### src/rtl/counter_sweep_ctrl.sv
// counter_sweep_ctrl: sequencer for the shared up/down counter.
// Runs triangle sweeps Lo -> Hi -> Lo for a programmed number of passes
// (0 = continuous) and is the counter's only driver.
//
// Ports:
//   Clock, ResetN            clock (rising edge), async active-low reset
//   Start, Stop, Pause       command inputs (Stop dominates, Pause freezes)
//   Lo, Hi, Passes           sweep bounds and pass count, sampled on Start
//   CntQ                     counter output value
//   CntEnable, CntLoad,      counter control, decoded combinationally
//   CntUpDn, CntData         from state, CntQ, Pause and Stop
//   Busy, Done, Err, PassCnt registered status
module counter_sweep_ctrl #(
    parameter int unsigned WIDTH  = 8,
    parameter int unsigned PASS_W = 8
) (
    input  logic              Clock,
    input  logic              ResetN,
    input  logic              Start,
    input  logic              Stop,
    input  logic              Pause,
    input  logic [WIDTH-1:0]  Lo,
    input  logic [WIDTH-1:0]  Hi,
    input  logic [PASS_W-1:0] Passes,
    input  logic [WIDTH-1:0]  CntQ,
    output logic              CntEnable,
    output logic              CntLoad,
    output logic              CntUpDn,
    output logic [WIDTH-1:0]  CntData,
    output logic              Busy,
    output logic              Done,
    output logic              Err,
    output logic [PASS_W-1:0] PassCnt
);

    typedef enum logic [2:0] {
        S_IDLE,
        S_LOAD,
        S_UP,
        S_DOWN,
        S_DONE
    } state_t;

    state_t              state;
    logic [WIDTH-1:0]    lo_q;
    logic [WIDTH-1:0]    hi_q;
    logic [PASS_W-1:0]   passes_q;

    logic                at_hi;
    logic                at_lo;
    logic [PASS_W-1:0]   pass_next;
    logic                pass_last;

    assign at_hi     = (CntQ == hi_q);
    assign at_lo     = (CntQ == lo_q);
    // Wraps at 2^PASS_W; a zero programmed count never matches, so runs forever.
    assign pass_next = PassCnt + PASS_W'(1);
    assign pass_last = (passes_q != '0) && (pass_next == passes_q);

    // Counter control decode: turns at the bounds issue the reverse step in
    // the same cycle, so the sweep has no dwell at either end.
    always_comb begin
        CntEnable = 1'b0;
        CntLoad   = 1'b0;
        CntUpDn   = 1'b0;
        CntData   = '0;
        if (!Stop) begin
            unique case (state)
                S_LOAD: begin
                    CntEnable = 1'b1;
                    CntLoad   = 1'b1;
                    CntData   = lo_q;
                end
                S_UP: begin
                    if (!Pause) begin
                        CntEnable = 1'b1;
                        CntUpDn   = !at_hi;
                    end
                end
                S_DOWN: begin
                    if (!Pause) begin
                        if (!at_lo) begin
                            CntEnable = 1'b1;
                        end else if (!pass_last) begin
                            CntEnable = 1'b1;
                            CntUpDn   = 1'b1;
                        end
                    end
                end
                default: begin
                end
            endcase
        end
    end

    // State sequencing and registered status outputs.
    always_ff @(posedge Clock or negedge ResetN) begin
        if (!ResetN) begin
            state    <= S_IDLE;
            lo_q     <= '0;
            hi_q     <= '0;
            passes_q <= '0;
            PassCnt  <= '0;
            Busy     <= 1'b0;
            Done     <= 1'b0;
            Err      <= 1'b0;
        end else begin
            Done <= 1'b0;
            Err  <= 1'b0;
            if (Stop && state != S_IDLE) begin
                // Abort: PassCnt keeps the passes completed so far.
                state <= S_IDLE;
                Busy  <= 1'b0;
            end else begin
                unique case (state)
                    S_IDLE: begin
                        if (Start && !Stop) begin
                            if (Lo < Hi) begin
                                lo_q     <= Lo;
                                hi_q     <= Hi;
                                passes_q <= Passes;
                                PassCnt  <= '0;
                                state    <= S_LOAD;
                                Busy     <= 1'b1;
                            end else begin
                                Err <= 1'b1;
                            end
                        end
                    end
                    S_LOAD: begin
                        state <= S_UP;
                    end
                    S_UP: begin
                        if (!Pause && at_hi) begin
                            state <= S_DOWN;
                        end
                    end
                    S_DOWN: begin
                        if (!Pause && at_lo) begin
                            PassCnt <= pass_next;
                            if (pass_last) begin
                                state <= S_DONE;
                                Done  <= 1'b1;
                            end else begin
                                state <= S_UP;
                            end
                        end
                    end
                    S_DONE: begin
                        state <= S_IDLE;
                        Busy  <= 1'b0;
                    end
                    default: begin
                        state <= S_IDLE;
                        Busy  <= 1'b0;
                    end
                endcase
            end
        end
    end

endmodule
### config.mk
export PLATFORM = asap7
export DESIGN_NAME = counter_sweep_ctrl
export DESIGN_NICKNAME = d
export VERILOG_FILES = /design/src/rtl/counter_sweep_ctrl.sv
export SDC_FILE = /design/constraint.sdc
export NUM_CORES = 1
export LEC_CHECK = 0
export ABC_AREA = 1
export BUFFER_PORTS_ARGS = -buffer_cell BUFx3_ASAP7_75t_R
export CORE_ASPECT_RATIO = 1.4
export CORE_UTILIZATION = 52
export CORNER = TC
export DETAILED_ROUTE_END_ITERATION = 10
export PLACE_DENSITY_LB_ADDON = 0.25
export RECOVER_POWER = 100
export SETUP_SLACK_MARGIN = 30.0
export SYNTH_ARGS = -nofsm -noshare
export SYNTH_HDL_FRONTEND = slang
export SYNTH_SLANG_ARGS = --single-unit
### constraint.sdc
# times in ps, capacitances in fF
create_clock -name Clock -period 340 [get_ports Clock]
set_input_delay 68 -clock Clock [delete_from_list [all_inputs] [get_ports Clock]]
set_output_delay 68 -clock Clock [all_outputs]
set_load 1 [all_outputs]
* Word level (Yosys, flattened, before mapping)
Index checks and enable logic that the tools add are counted.
** Word-level totals
- Flip-flop bits (word level) :: 38
** Cells by class
- Add/subtract/negate cells :: 1
- Order comparisons :: 1
- Eq/ne operators :: 14
- Multiplexer cells :: 38
- Bitwise operators :: 1
- Reduce and logical (&&, ||, !) cells :: 17
** Operators with widths (number)
- $mux 8 :: 5
- $eq 8x8->1 :: 3
- $mux 1 :: 22
- $mux 3 :: 6
- $pmux 8 s2 :: 1
- $ne 3x3->1 const B :: 4
- $pmux 3 s4 :: 1
- $add 8x1->8 const B :: 1
- $lt 8x8->1 :: 1
- $reduce_and 4->1 :: 2
- $reduce_bool 8->1 :: 1
- $eq 3x2->1 const B :: 2
- $ne 2x2->1 const B :: 3
- $logic_and 1x1->1 :: 5
- $reduce_and 5->1 :: 1
- $pmux 1 s2 :: 2
- $eq 3x1->1 const B :: 1
- $logic_not 1->1 :: 3
- $logic_not 3->1 :: 1
- $pmux 1 s3 :: 1
- $reduce_and 3->1 :: 1
- $reduce_bool 3->1 :: 1
- $reduce_or 3->1 :: 1
- $ne 2x1->1 const B :: 1
- other kinds (2) :: 2

* Depth between registers and ports, before layout
Gate-level depths: netlist of run 1.
- Word-level depth :: 8
- Gate-level depth with buffers :: 11
- Depth with buffers taken out :: 11

* Worst setup path before layout of run 1
No wires, ideal clock.
- Kind :: reg2out
- From :: reg PassCnt[0]
- To :: out CntEnable
- Arrival time :: 273.6 ps
- Path slack :: -1.6 ps
- Stages on the path, launching flop included :: 11
- Path buffers :: 0
- Cells stage by stage :: DFFASRHQNx1 > NOR2x2 > AND2x2 > NAND2x1 > INVx1 > NAND2x1 > AOI21x1 > INVx1 > AOI21x1 > AOI21x1 > OA21x2
** On the way
- Longest elaborated chain between the ends :: 8
** Ends and longest elaborated chain
- from (decl) :: RTL line 33 : output logic [PASS_W-1:0] PassCnt
- from (signal assigned) :: RTL line 140 : PassCnt <= pass_next;
- $add 8x1->8 :: RTL line 57 : assign pass_next = PassCnt + PASS_W'(1);
- $eq 8x8->1 :: RTL line 58 : assign pass_last = (passes_q != '0) && (pass_next == passes_q);
- $logic_and 1x1->1 :: RTL line 58
- $mux 1 :: RTL line 84 : end else if (!pass_last) begin
- $mux 1 :: RTL line 82 : if (!at_lo) begin
- $mux 1 :: RTL line 81 : if (!Pause) begin
- $pmux 1 s3 :: RTL line 68 : unique case (state)
- $mux 1 :: RTL line 67 : if (!Stop) begin
- to (decl) :: RTL line 26 : output logic CntEnable,
No other way between the ends.

* Worst setup path after layout of run 1
- From :: reg PassCnt[0]
- To :: out CntUpDn
** On the way
- Longest elaborated chain between the ends :: 8
** Ends and longest elaborated chain
- $add 8x1->8 :: RTL line 57
- $eq 8x8->1 :: RTL line 58
- $logic_and 1x1->1 :: RTL line 58
- $mux 1 :: RTL line 84
- $mux 1 :: RTL line 82
- $mux 1 :: RTL line 81
- $pmux 1 s2 :: RTL line 68
- $mux 1 :: RTL line 67
- to (decl) :: RTL line 28 : output logic CntUpDn,
No other way between the ends.

==> summary by stage, run 1 <==
Status
The flow ran to the end, but the final reports show violations. The final reports fail on setup timing.

STA
Based on the critical path, the design can be clocked at up to 2.44 GHz. For the pin with the worst max-slew slack, the measured transition is 174 ps. The final worst-path setup slack is -70.7 ps. In the finished design, the share of the clock period the worst path needs comes to 1.21. The final critical delay including setup and external delays is 411 ps. The setup total negative slack is -140 ps.

The count of final max-slew check failures was 0. The worst pin sits at a relative slew slack of 0.455. The count of final hold-check violations is 0. Setup repair after global routing could not meet its margin everywhere. The clock arrives with 5.91 ps of skew. Setup violations remaining at the end of the flow were counted as 2.

Pwr
For this design the static power due to leakage is 43.5 nW. The sum of internal, switching and leakage power is 765 µW. The areal power density over the cells is 13800 nW/µm². The worst-case IR drop observed on VDD is 0.00319 V.

Clock network
Clock tree synthesis inserted a total of 5 buffers. The clock passes through at most 2 buffers. The clock-pin slew reported for the worst setup and hold paths after clock tree synthesis is 38 ps.

Clock latency on the worst-skew pair, taken at its later pin, is 56 ps. The clock tree from TritonCTS is built. The cell chosen for the clock root is BUFx2. Clock tree synthesis found a total of 38 sinks. The number of hold-repair buffers added at the cts stage is 0. The H-tree was split into 2 levels.

Setup path
The critical path contains buffers and inverters numbering 3 combined. Along the worst path, the maximum fanout reaches 2. The arrival time reported for the critical path endpoint is 343 ps. The cell with the largest stage delay on the worst path is DFFASRHQNx1.

The worst setup path is launched from a flip-flop. On the worst path, the slowest cell contributes a delay of 77 ps. The critical path goes through BUFx2 -> XOR2x2 -> XNOR2x2 -> INVx1 -> OAI21x1 -> NOR3x1 -> AOI21x1 -> NAND2x1 -> AOI21x1 -> BUFx3.

The critical path starts at PassCnt[0]. In this design, the largest share of critical-path delay is due to flip-flops. The reg2reg setup slack is 25 ps. STA classifies the critical path endpoint as an output pin. The worst register-to-register path has a depth of 7. The startpoint identified for the worst register-to-register timing path is state[2].

The type of the setup path with the least slack is flip-flop to output pin. By instance count, the cell type seen most on the critical path is AOI21x1. Data on the critical path is required at its endpoint by 272 ps. The endpoint identified for the worst register-to-register timing path is hi_q[2].

Cells and area
The fraction of final layout cells sized beyond drive strength 1 is 0.374. The final layout net count is 501. The area growth from synthesis to layout is 28.9%. The antenna diode count is 0.

Global route
Across every metal layer, demand over resource in global routing totals 0.0883. Summed over all layers, the global routing overflow is 0. The first global-routing pass estimated 1390 µm of wire. The via count of the first global-routing pass came to 3186.

The maximum number of pins on one net before global-route repair is 39.

Synthesis
The synthesis warning total is 1. Counting instances in the post-synthesis netlist gives the leading cell types as NAND2x1 (55), INVx1 (52), DFFASRHQNx1 (38), NOR2x1 (36). Ranked by total cell area, the synthesized netlist is headed by DFFASRHQNx1 (34%), NAND2x1 (11%), NOR2x1 (7.3%).

The sequential cell area fraction in the yosys report is 0.336. NAND2x1 is the most common cell in the netlist. The number of flip-flops and latches in the synthesized netlist is 38. The cell type contributing the most total cell area after synthesis is DFFASRHQNx1.

The async set-or-reset flop fraction in the synthesized netlist is 1.00. In the synthesized netlist, the number of instances is 335. The area share of the largest cell type after synthesis is 0.336. The cell area that synthesis handed to floorplanning was 42.9 µm².

Each instance of the synthesized netlist takes up on average 0.128 µm². The netlist uses 30 different library cells. For this run, the leading register cell type out of synthesis is DFFASRHQNx1.

Drt
The routed layout has 3060 vias. The routed design uses 64 µm of M4 wire. After detailed routing, the wire length on M2 is 248 µm. The detail route stage leaves a number of antenna-violating nets equal to 0. The routed wire length is 814 µm. The final routed wire length divided by cell count is 1.50 µm. The M3 routed wirelength is 469 µm. The vias per cell is 5.64.

The violation count after the first detailed-route iteration is 13. The pre-antenna-repair detailed-routing pass consisted of 3 iterations. For this run, design rule violations remaining after detail routing come to 0.

Placed design
The wire-length estimate of the detail-placed layout is 685 µm. The routability congestion estimate from global placement is 0.567. Timing analysis after detailed placement gives a worst setup slack of -12.5 ps. The total of buffers placed on input and output ports is 58.

Hold path
The worst hold path cell count is 2. The worst hold path begins at Passes[6]. The worst hold endpoint is passes_q[6]. The path class of the lowest-slack min-delay path is input port to flip-flop.

Floorplan
The I/O pin count is 59. The floorplan step set the die width to 9.67 µm. After floorplanning, the core was sized to cover 80.2 µm². The floorplan step defined a die boundary enclosing 123 µm².

The die outline height is 12.7 µm. The cell row count is 39. The effective utilization at floorplan is 0.535.

Job
Max-cap violations in this run came to 0.
kinds of logic (layout without fill, tap and decap cells):
kind of cell,count (synthesis),count (layout),synth area share
AO/OA/AOI/OAI,71,71,0.183
XOR/XNOR,26,26,0.100
buffers and inverters,61,154,0.0738
flip-flops,38,38,0.336
other,1,38,0.00102
AND/OR/NAND/NOR,138,138,0.307
report_power, final:
part | total (mW) | switching (mW) | internal, mW
Clock | 0.0847 | 0.0462 | 0.0385
Sequential | 0.236 | 0.0471 | 0.189
Combinational | 0.445 | 0.222 | 0.223
sequential cells by signal, indices dropped and copies added (netlist names):
| signal | count |
|---|---|
| Err | 1 |
| lo_q | 8 |
| Done | 1 |
| PassCnt | 8 |
| state | 3 |
| passes_q | 8 |
| Busy | 1 |
| hi_q | 8 |
worst max-delay path by stage:
stage	end	slack, ps	depth (start not counted)
6_report	CntUpDn	-71	10
5_1_grt	CntUpDn	-87	12
4_1_cts	CntEnable	-73	11
3_5_place_dp	CntUpDn	-12	10
3_3_place_gp	CntUpDn	-8	10
2_1_floorplan	CntUpDn	5	11
through the flow:
stage | hold WS (ps) | utilization | std cells | area, µm²
final | 25.7 | 0.689 | 543 | 55.3
after global routing | 20.0 | 0.689 | 543 | 55.3
after CTS | 20.5 | 0.694 | 542 | 55.6
after detailed placement | 66.9 | 0.675 | 528 | 54.1
after global placement | 65.7 | 0.675 | 528 | 54.1
after floorplan | 46.8 | - | 372 | 44.8
metal layers:
layer / track usage / up-vias / share of wire
M1: - / 1248 / -
M2: 0.159 / 1661 / 0.30
M3: 0.205 / 115 / 0.58
M4: 0.0332 / 36 / 0.079
M5: 0.0289 / 0 / 0.039
M6: 0 / 0 / 0
M7: 0 / - / 0
what timing repair did:
item,CTS,global route
pin swaps,8,4
setup buffers,6,1
resized for setup,2,4
gates cloned,0,0
endpoints found under the setup margin,11,14
cell usage in the layout, fill, tap and decap left out, types with 6 or more instances in the layout:
| master | instances |
|---|---|
| NAND2x1 | 52 |
| XOR2x2 | 12 |
| AOI21x1 | 17 |
| XNOR2x2 | 6 |
| AND3x1 | 7 |
| BUFx2 | 21 |
| BUFx3 | 72 |
| DFFASRHQNx1 | 38 |
| AND2x2 | 16 |
| AO21x1 | 9 |
| NAND2x2 | 7 |
| XNOR2x1 | 8 |
| INVx1 | 50 |
| OAI21x1 | 20 |
| TIEHIx1 | 38 |
| OA21x2 | 20 |
| NOR2x1 | 35 |
cell type report:
cell class / count / area, µm²
well taps: 78 / 2.27
clock buffers: 7 / 0.744
tie cells: 38 / 1.66
inverters: 54 / 2.42
clock inverters: 1 / 0.0875
multi-input cells: 235 / 25.6
fillers: 466 / 24.9
flip-flops and latches: 38 / 14.4
repair buffers: 92 / 8.05
No activity file was read; power rests on OpenSTA's default activity.
==> run 2, diff against run 1 <==
- TNS_END_PERCENT: unset -> 5
==> run 2 against run 1 <==
The flow still finishes with violations (setup timing). Clock skew decreased by 0.14 ps. Final area increased by 0.21%. Global-route usage about the same. Cell count decreased by 0.37%. Core utilization increased by 0.15 points. First-iteration DRC count increased by 15%. Critical path type unchanged.
==> summary by stage, run 2 (synthesis results as in run 1) <==
Setup path
The critical path is of the flip-flop to output pin type. Across all register-to-register paths, the minimum setup slack is 25 ps. Of all nets on the critical path, the largest fanout is 8. The critical path data required time is 272 ps. The end of the worst register-to-register path is hi_q[2]. The worst setup path is launched from a flip-flop. The type of destination of the critical path is an output pin.

The worst register-to-register path begins at state[2]. The arrival time reported for the critical path endpoint is 343 ps. The number of cells on the worst reg-to-reg path is 6.

Cells and area
The final design instance area without fill is 55.4 µm². The count of cells in the finished layout, fillers not included, comes to 541. The library cells used most frequently in the layout, excluding fill and tap cells, are BUFx3 (77), NAND2x1 (51), INVx1 (50), DFFASRHQNx1 (38), TIEHIx1 (38). The final core area utilization is 0.691. The final layout net count is 499. The antenna diode count is 0. The most common cell after layout, fill and taps aside is BUFx3. The final-layout fill cell count is 457.

The area growth from synthesis to layout is 29.1%. Of the cells placed in the final design, the portion with a size suffix greater than 1 is 0.376.

Drt
The count of vias placed by the detailed router is 3058. The vias per cell is 5.65. Dividing the detail-routed wire length by the instance count gives 1.50 µm. The detailed router finished its first iteration with 15 violations.

The routed wire length is 809 µm. The final antenna-violating net count is 0. In the routed design, unresolved DRC markers number 0. The detailed-routing iteration count for the pre-antenna-repair pass is 3.

Pwr
The worst-case IR drop observed on VDD is 0.00324 V. The areal power density over the cells is 13800 nW/µm². In this run the static leakage power is 44.1 nW.

STA
The slew at the pin closest to its max-slew limit is 174 ps. The count of final hold-check violations is 0. The achievable frequency is 2.43 GHz. The count of final max-slew check failures came to 0. In this run the tightest slew margin relative to its limit is 0.457.

The share of the clock period used by the worst path is 1.21. The final critical delay including setup and external delays is 411 ps. Setup violations remaining at the end of the flow were counted as 10. The setup total negative slack is -168 ps. Setup repair after global routing could not meet its margin everywhere. The final worst-path setup slack is -70.9 ps. The worst hold slack is 26.1 ps. The worst clock skew is 5.78 ps.

Floorplan
For this configuration, the core starts out at a cell density of 0.535. The core footprint is 80.2 µm². The die is 12.7 µm tall. The I/O pin count is 59. The horizontal die dimension is 9.67 µm. The area enclosed by the die boundary is 123 µm².

The initialized floorplan defines 39 standard-cell rows.

Placed design
Counting tap cells, the placed design contains a total of 528 instances. Routability-driven placement finished with a final weighted congestion of 0.567. The total of buffers placed on input and output ports is 58. The final HPWL from detailed placement is 685 µm. In this run the cell area measured after placement is 54.1 µm².

Global route
Entering global routing, the biggest net connects 39 pins. The global routing usage summed across all routing layers is 0.0880. The via count of the first global-routing pass is 3183. The first-pass GRT wire length is 1380 µm.

The residual overflow from global routing is 0.

Job
The count of max-cap constraint violations is 0.

Clock network
The clock tree from TritonCTS is built. The tree is rooted in a BUFx2. Counting the buffers created by CTS gives 5. CTS saw 38 sinks. The CTS H-tree depth is 2. The clock-pin slew reported for the worst setup and hold paths after clock tree synthesis is 38 ps. The worst-skew pair later-pin latency is 55 ps. The number of buffers on the longest clock path is 2.

Status
The final reports fail on setup timing. The flow ran to the end, but the final reports show violations.

Hold path
The worst hold path cell count is 2. The worst hold path terminates at passes_q[6]. The worst hold path belongs to the class input port to flip-flop. In this run the most critical hold path is launched from Passes[6].
-- run 2: cell count changes in the layout (fill, tap and decap cells not counted) --
cell | previous run | this run
NAND2x1 | 52 | 51
BUFx3 | 72 | 77
BUFx2 | 21 | 13
NAND2x2 | 7 | 8
BUFx6f | 4 | 5
NOR2x1 | 35 | 34
NOR2x2 | 2 | 3
-- run 2: layout make-up --
type / count / area (µm²) / area share
Inverter: 54 / 2.42 / 0.0437
Sequential cell: 38 / 14.4 / 0.260
Clock inverter: 1 / 0.0875 / 0.00158
Tap cell: 78 / 2.27 / 0.0411
Timing Repair Buffer: 90 / 8.05 / 0.145
Multi-Input combinational cell: 235 / 25.7 / 0.465
Tie cell: 38 / 1.66 / 0.0300
Clock buffer: 7 / 0.744 / 0.0134
-- run 2: worst max-delay path, cell delays in order, from the launching register on --
cell and delay (ps):
DFFASRHQNx1 77, NOR2x2 35, AND2x4 30, BUFx3 17, AOI21x1 11, NOR3x1 15
NOR2x1 17, AOI21x1 20, AOI21x1 18, NAND2x1 15, AOI21x1 11, BUFx3 19
-- run 2: timing repair --
action | CTS | global route
cloned | 0 | 0
pin swaps | 15 | 9
setup endpoints to repair | 11 | 14
gates resized for setup | 2 | 3
setup buffers | 5 | 0
hold buffers | 0 | 0
-- run 2: layer usage --
metal	track usage	routed length, µm
M2	0.157	242
M3	0.205	466
M4	0.0332	68
M5	0.0289	32
M6	0	0
M7	0	0
-- run 2: through the flow --
stage	worst slack, ps	total power, mW
global placement	-8.09	0.673
global route	-87.1	0.797
detailed placement	-12.5	0.679
floorplan	4.97	0.572
CTS	-72.6	0.771
finish	-70.9	0.767
-- run 2: how the worst max path moves through the flow --
stage / start / cells after the start / end / slack [ps]
2_1_floorplan: PassCnt[0] / 11 / CntUpDn / 5
3_3_place_gp: PassCnt[0] / 10 / CntUpDn / -8
3_5_place_dp: PassCnt[0] / 10 / CntUpDn / -12
4_1_cts: PassCnt[1] / 11 / CntEnable / -73
5_1_grt: PassCnt[1] / 12 / CntUpDn / -87
6_report: PassCnt[0] / 11 / CntUpDn / -71
-- run 2: power by group --
part / switching, mW / internal, mW
clock network: 0.0459 / 0.0385
logic: 0.223 / 0.224
registers: 0.0466 / 0.189
==> run 3, diff against run 2 <==
- REMOVE_ABC_BUFFERS: unset -> 1
==> run 3 against run 2 <==
The run still ends with setup timing unresolved. Global-route usage decreased by 0.11 points. Register-to-register slack about the same. First-iteration DRC count increased to 3.1 times the previous value. Fmax increased by 0.99%. Sequential cell count unchanged. Sequential power about the same. Sequential share of layout area about the same. Largest power group unchanged.
==> summary by stage, run 3 (synthesis results as in run 1) <==
Floorplan
Pin placement for this block handled 59 I/O pins. The area enclosed by the die boundary is 123 µm². The floorplan step set the die height to 12.7 µm. The horizontal die dimension is 9.67 µm. The cell row count is 39.

The floorplan step defined a core boundary enclosing 80.2 µm². The effective utilization at floorplan is 0.535.

Drt
After detailed routing, the wire length on M2 is 237 µm. Summed over all layers, the routed wires come to 808 µm. In the routed design, unresolved DRC markers number 0. The M4 wire length is 61 µm.

The count of vias placed by the detailed router is 3104. Using the TritonRoute via totals, the vias-per-cell ratio works out to 5.66. The detailed-routing iteration count for the pre-antenna-repair pass is 2. The final antenna-violating net count is 0.

Summed over all nets, wire length on M3 after detailed routing comes to 462 µm. For this block, the initial DRC count from the detailed router was 47. Dividing the detail-routed wire length by the instance count gives 1.47 µm.

Setup path
The largest fanout of any net on the critical path is 4. The worst register-to-register path begins at PassCnt[1]. For the worst setup path, the data arrival time is 339 ps.

The delay of the slowest cell on the worst path is 77 ps. The launching element type of the critical path is a flip-flop. The reg2reg setup slack is 25 ps. The cell with the largest stage delay on the worst path is DFFASRHQNx1. Walking the worst path, the cells encountered are NOR2x2 -> BUFx3 -> AND2x4 -> NOR2x1 -> XOR2x2 -> NAND2x2 -> NOR3x1 -> AOI21x1 -> NAND2x1 -> AOI21x1 -> BUFx3. The worst setup path is captured at an output pin. The critical path is of the flip-flop to output pin type. The most critical setup path has its startpoint at PassCnt[1]. At the worst endpoint, the required time is 272 ps.

Global route
The via count of the first global-routing pass is 3104. The first-pass GRT wire length is 1340 µm. The maximum number of pins on one net before global-route repair is 39. The global routing usage summed across all routing layers is 0.0869. The residual overflow from global routing is 0.

Hold path
In this run the most critical hold path is launched from Passes[4]. The worst hold path belongs to the class input port to flip-flop.

Clock network
TritonCTS created 5 clock buffers. In this run the deepest clock path goes through 2 buffers. The number of clock sinks is 38. Buffers inserted to repair hold after CTS numbered 0.

The clock tree from TritonCTS is built. The CTS H-tree depth is 2. The cell chosen for the clock root is BUFx2. The clock-pin slew reported for the worst setup and hold paths after clock tree synthesis is 39 ps. Clock latency on the worst-skew pair, taken at its later pin, is 55 ps.

STA
Once routing completed, OpenROAD measured the worst setup slack at -66.8 ps. For this run, the top clock speed supported by timing is 2.46 GHz. The slew at the pin closest to its max-slew limit is 170 ps.

The count of final setup violators is 3. The worst hold slack is 25.4 ps. For the final database, setup skew stands at 5.48 ps. Setup repair after global routing could not meet its margin everywhere. In this run the tightest slew margin relative to its limit is 0.469.

The count of final max-slew check failures is 0. The count of final hold-check violations is 0. Subtracting the final worst setup slack from the clock period gives 407 ps.

The share of the clock period used by the worst path is 1.20.

Cells and area
The most common cell after layout, fill and taps aside is BUFx3. In the layout the commonest cells are BUFx3 (82), NAND2x1 (55), INVx1 (51), DFFASRHQNx1 (38), TIEHIx1 (38). From synthesis to final layout, the design area changed by 29.2%. The final design instance area without fill is 55.4 µm². Of the cells placed in the final design, the portion with a size suffix greater than 1 is 0.374.

Fill cells in the final layout number 429. For this run, the post-layout net count is 506. The antenna diode count is 0.

Status
The flow ran to the end, but the final reports show violations. The checks that failed: setup timing.

Pwr
The analysis attributes to cell leakage a power of 44.5 nW. Across the VDD grid, the largest voltage drop is 0.00384 V. The areal power density over the cells is 13500 nW/µm².

Placed design
The congestion estimate from routability-driven global placement came to 0.587. Port buffering added 58 buffers. The placed instances occupy a cell area of 53.6 µm². The HPWL after detailed placement is 662 µm.

Job
Max-cap violations in this run came to 0.
[run 3: layout make-up]
cell class                 count  area, µm²  area share
inverter                      54       2.41      0.0434
tie                           38       1.66      0.0300
tap                           78       2.27      0.0410
timing repair buffer          97       8.41       0.152
sequential                    38       14.4       0.260
clock buffer                   8      0.816      0.0147
multi-input combinational    235       25.4       0.459
[run 3: stage by stage]
stage	power [mW]	instances	setup WS (ps)	util	TNS [ps]
6_report	0.750	548	-66.8	0.691	-131
5_1_grt	0.780	548	-83.0	0.691	-246
4_1_cts	0.758	545	-70.2	0.692	-269
3_5_place_dp	0.665	526	-9.87	0.668	-16.8
3_3_place_gp	0.662	526	-3.56	0.668	-6.16
2_1_floorplan	0.566	365	-1.61	-	-2.88
[run 3: report_power, final]
part	switching, mW	internal (mW)	total (mW)
clock network	0.0446	0.0399	0.0845
logic	0.220	0.212	0.432
registers	0.0454	0.189	0.234
total	0.310	0.441	0.750
[run 3: what timing repair did]
| item | CTS | global route |
|---|---|---|
| setup buffers | 11 | 3 |
| pin swaps | 9 | 22 |
| endpoints found under the setup margin | 11 | 14 |
| gates resized for setup | 3 | 2 |
[run 3: worst max-delay path: cells and delay by family, from the launching register on]
kind	cells	cell delay (ps)
simple gates	6	100
flops	1	77
buf+inv	2	40
xor+xnor	1	31
compound gates	2	33
[run 3: per-layer routing]
metal / vias to the layer above / track usage / part of all wire
M1: 1256 / - / -
M2: 1686 / 0.153 / 0.29
M3: 122 / 0.200 / 0.57
M4: 40 / 0.0291 / 0.075
M5: 0 / 0.0376 / 0.057
M6: 0 / 0 / 0
M7: - / 0 / 0
[run 3: path summary, 6_finish.rpt]
kind,to,depth (start not counted)
worst max-delay path,CntUpDn,11
worst min-delay path,passes_q[4],2
worst max register to register,state[1],12
worst min register to register,Busy,3
max in group asynchronous,PassCnt[0],1
min in group asynchronous,PassCnt[6],1
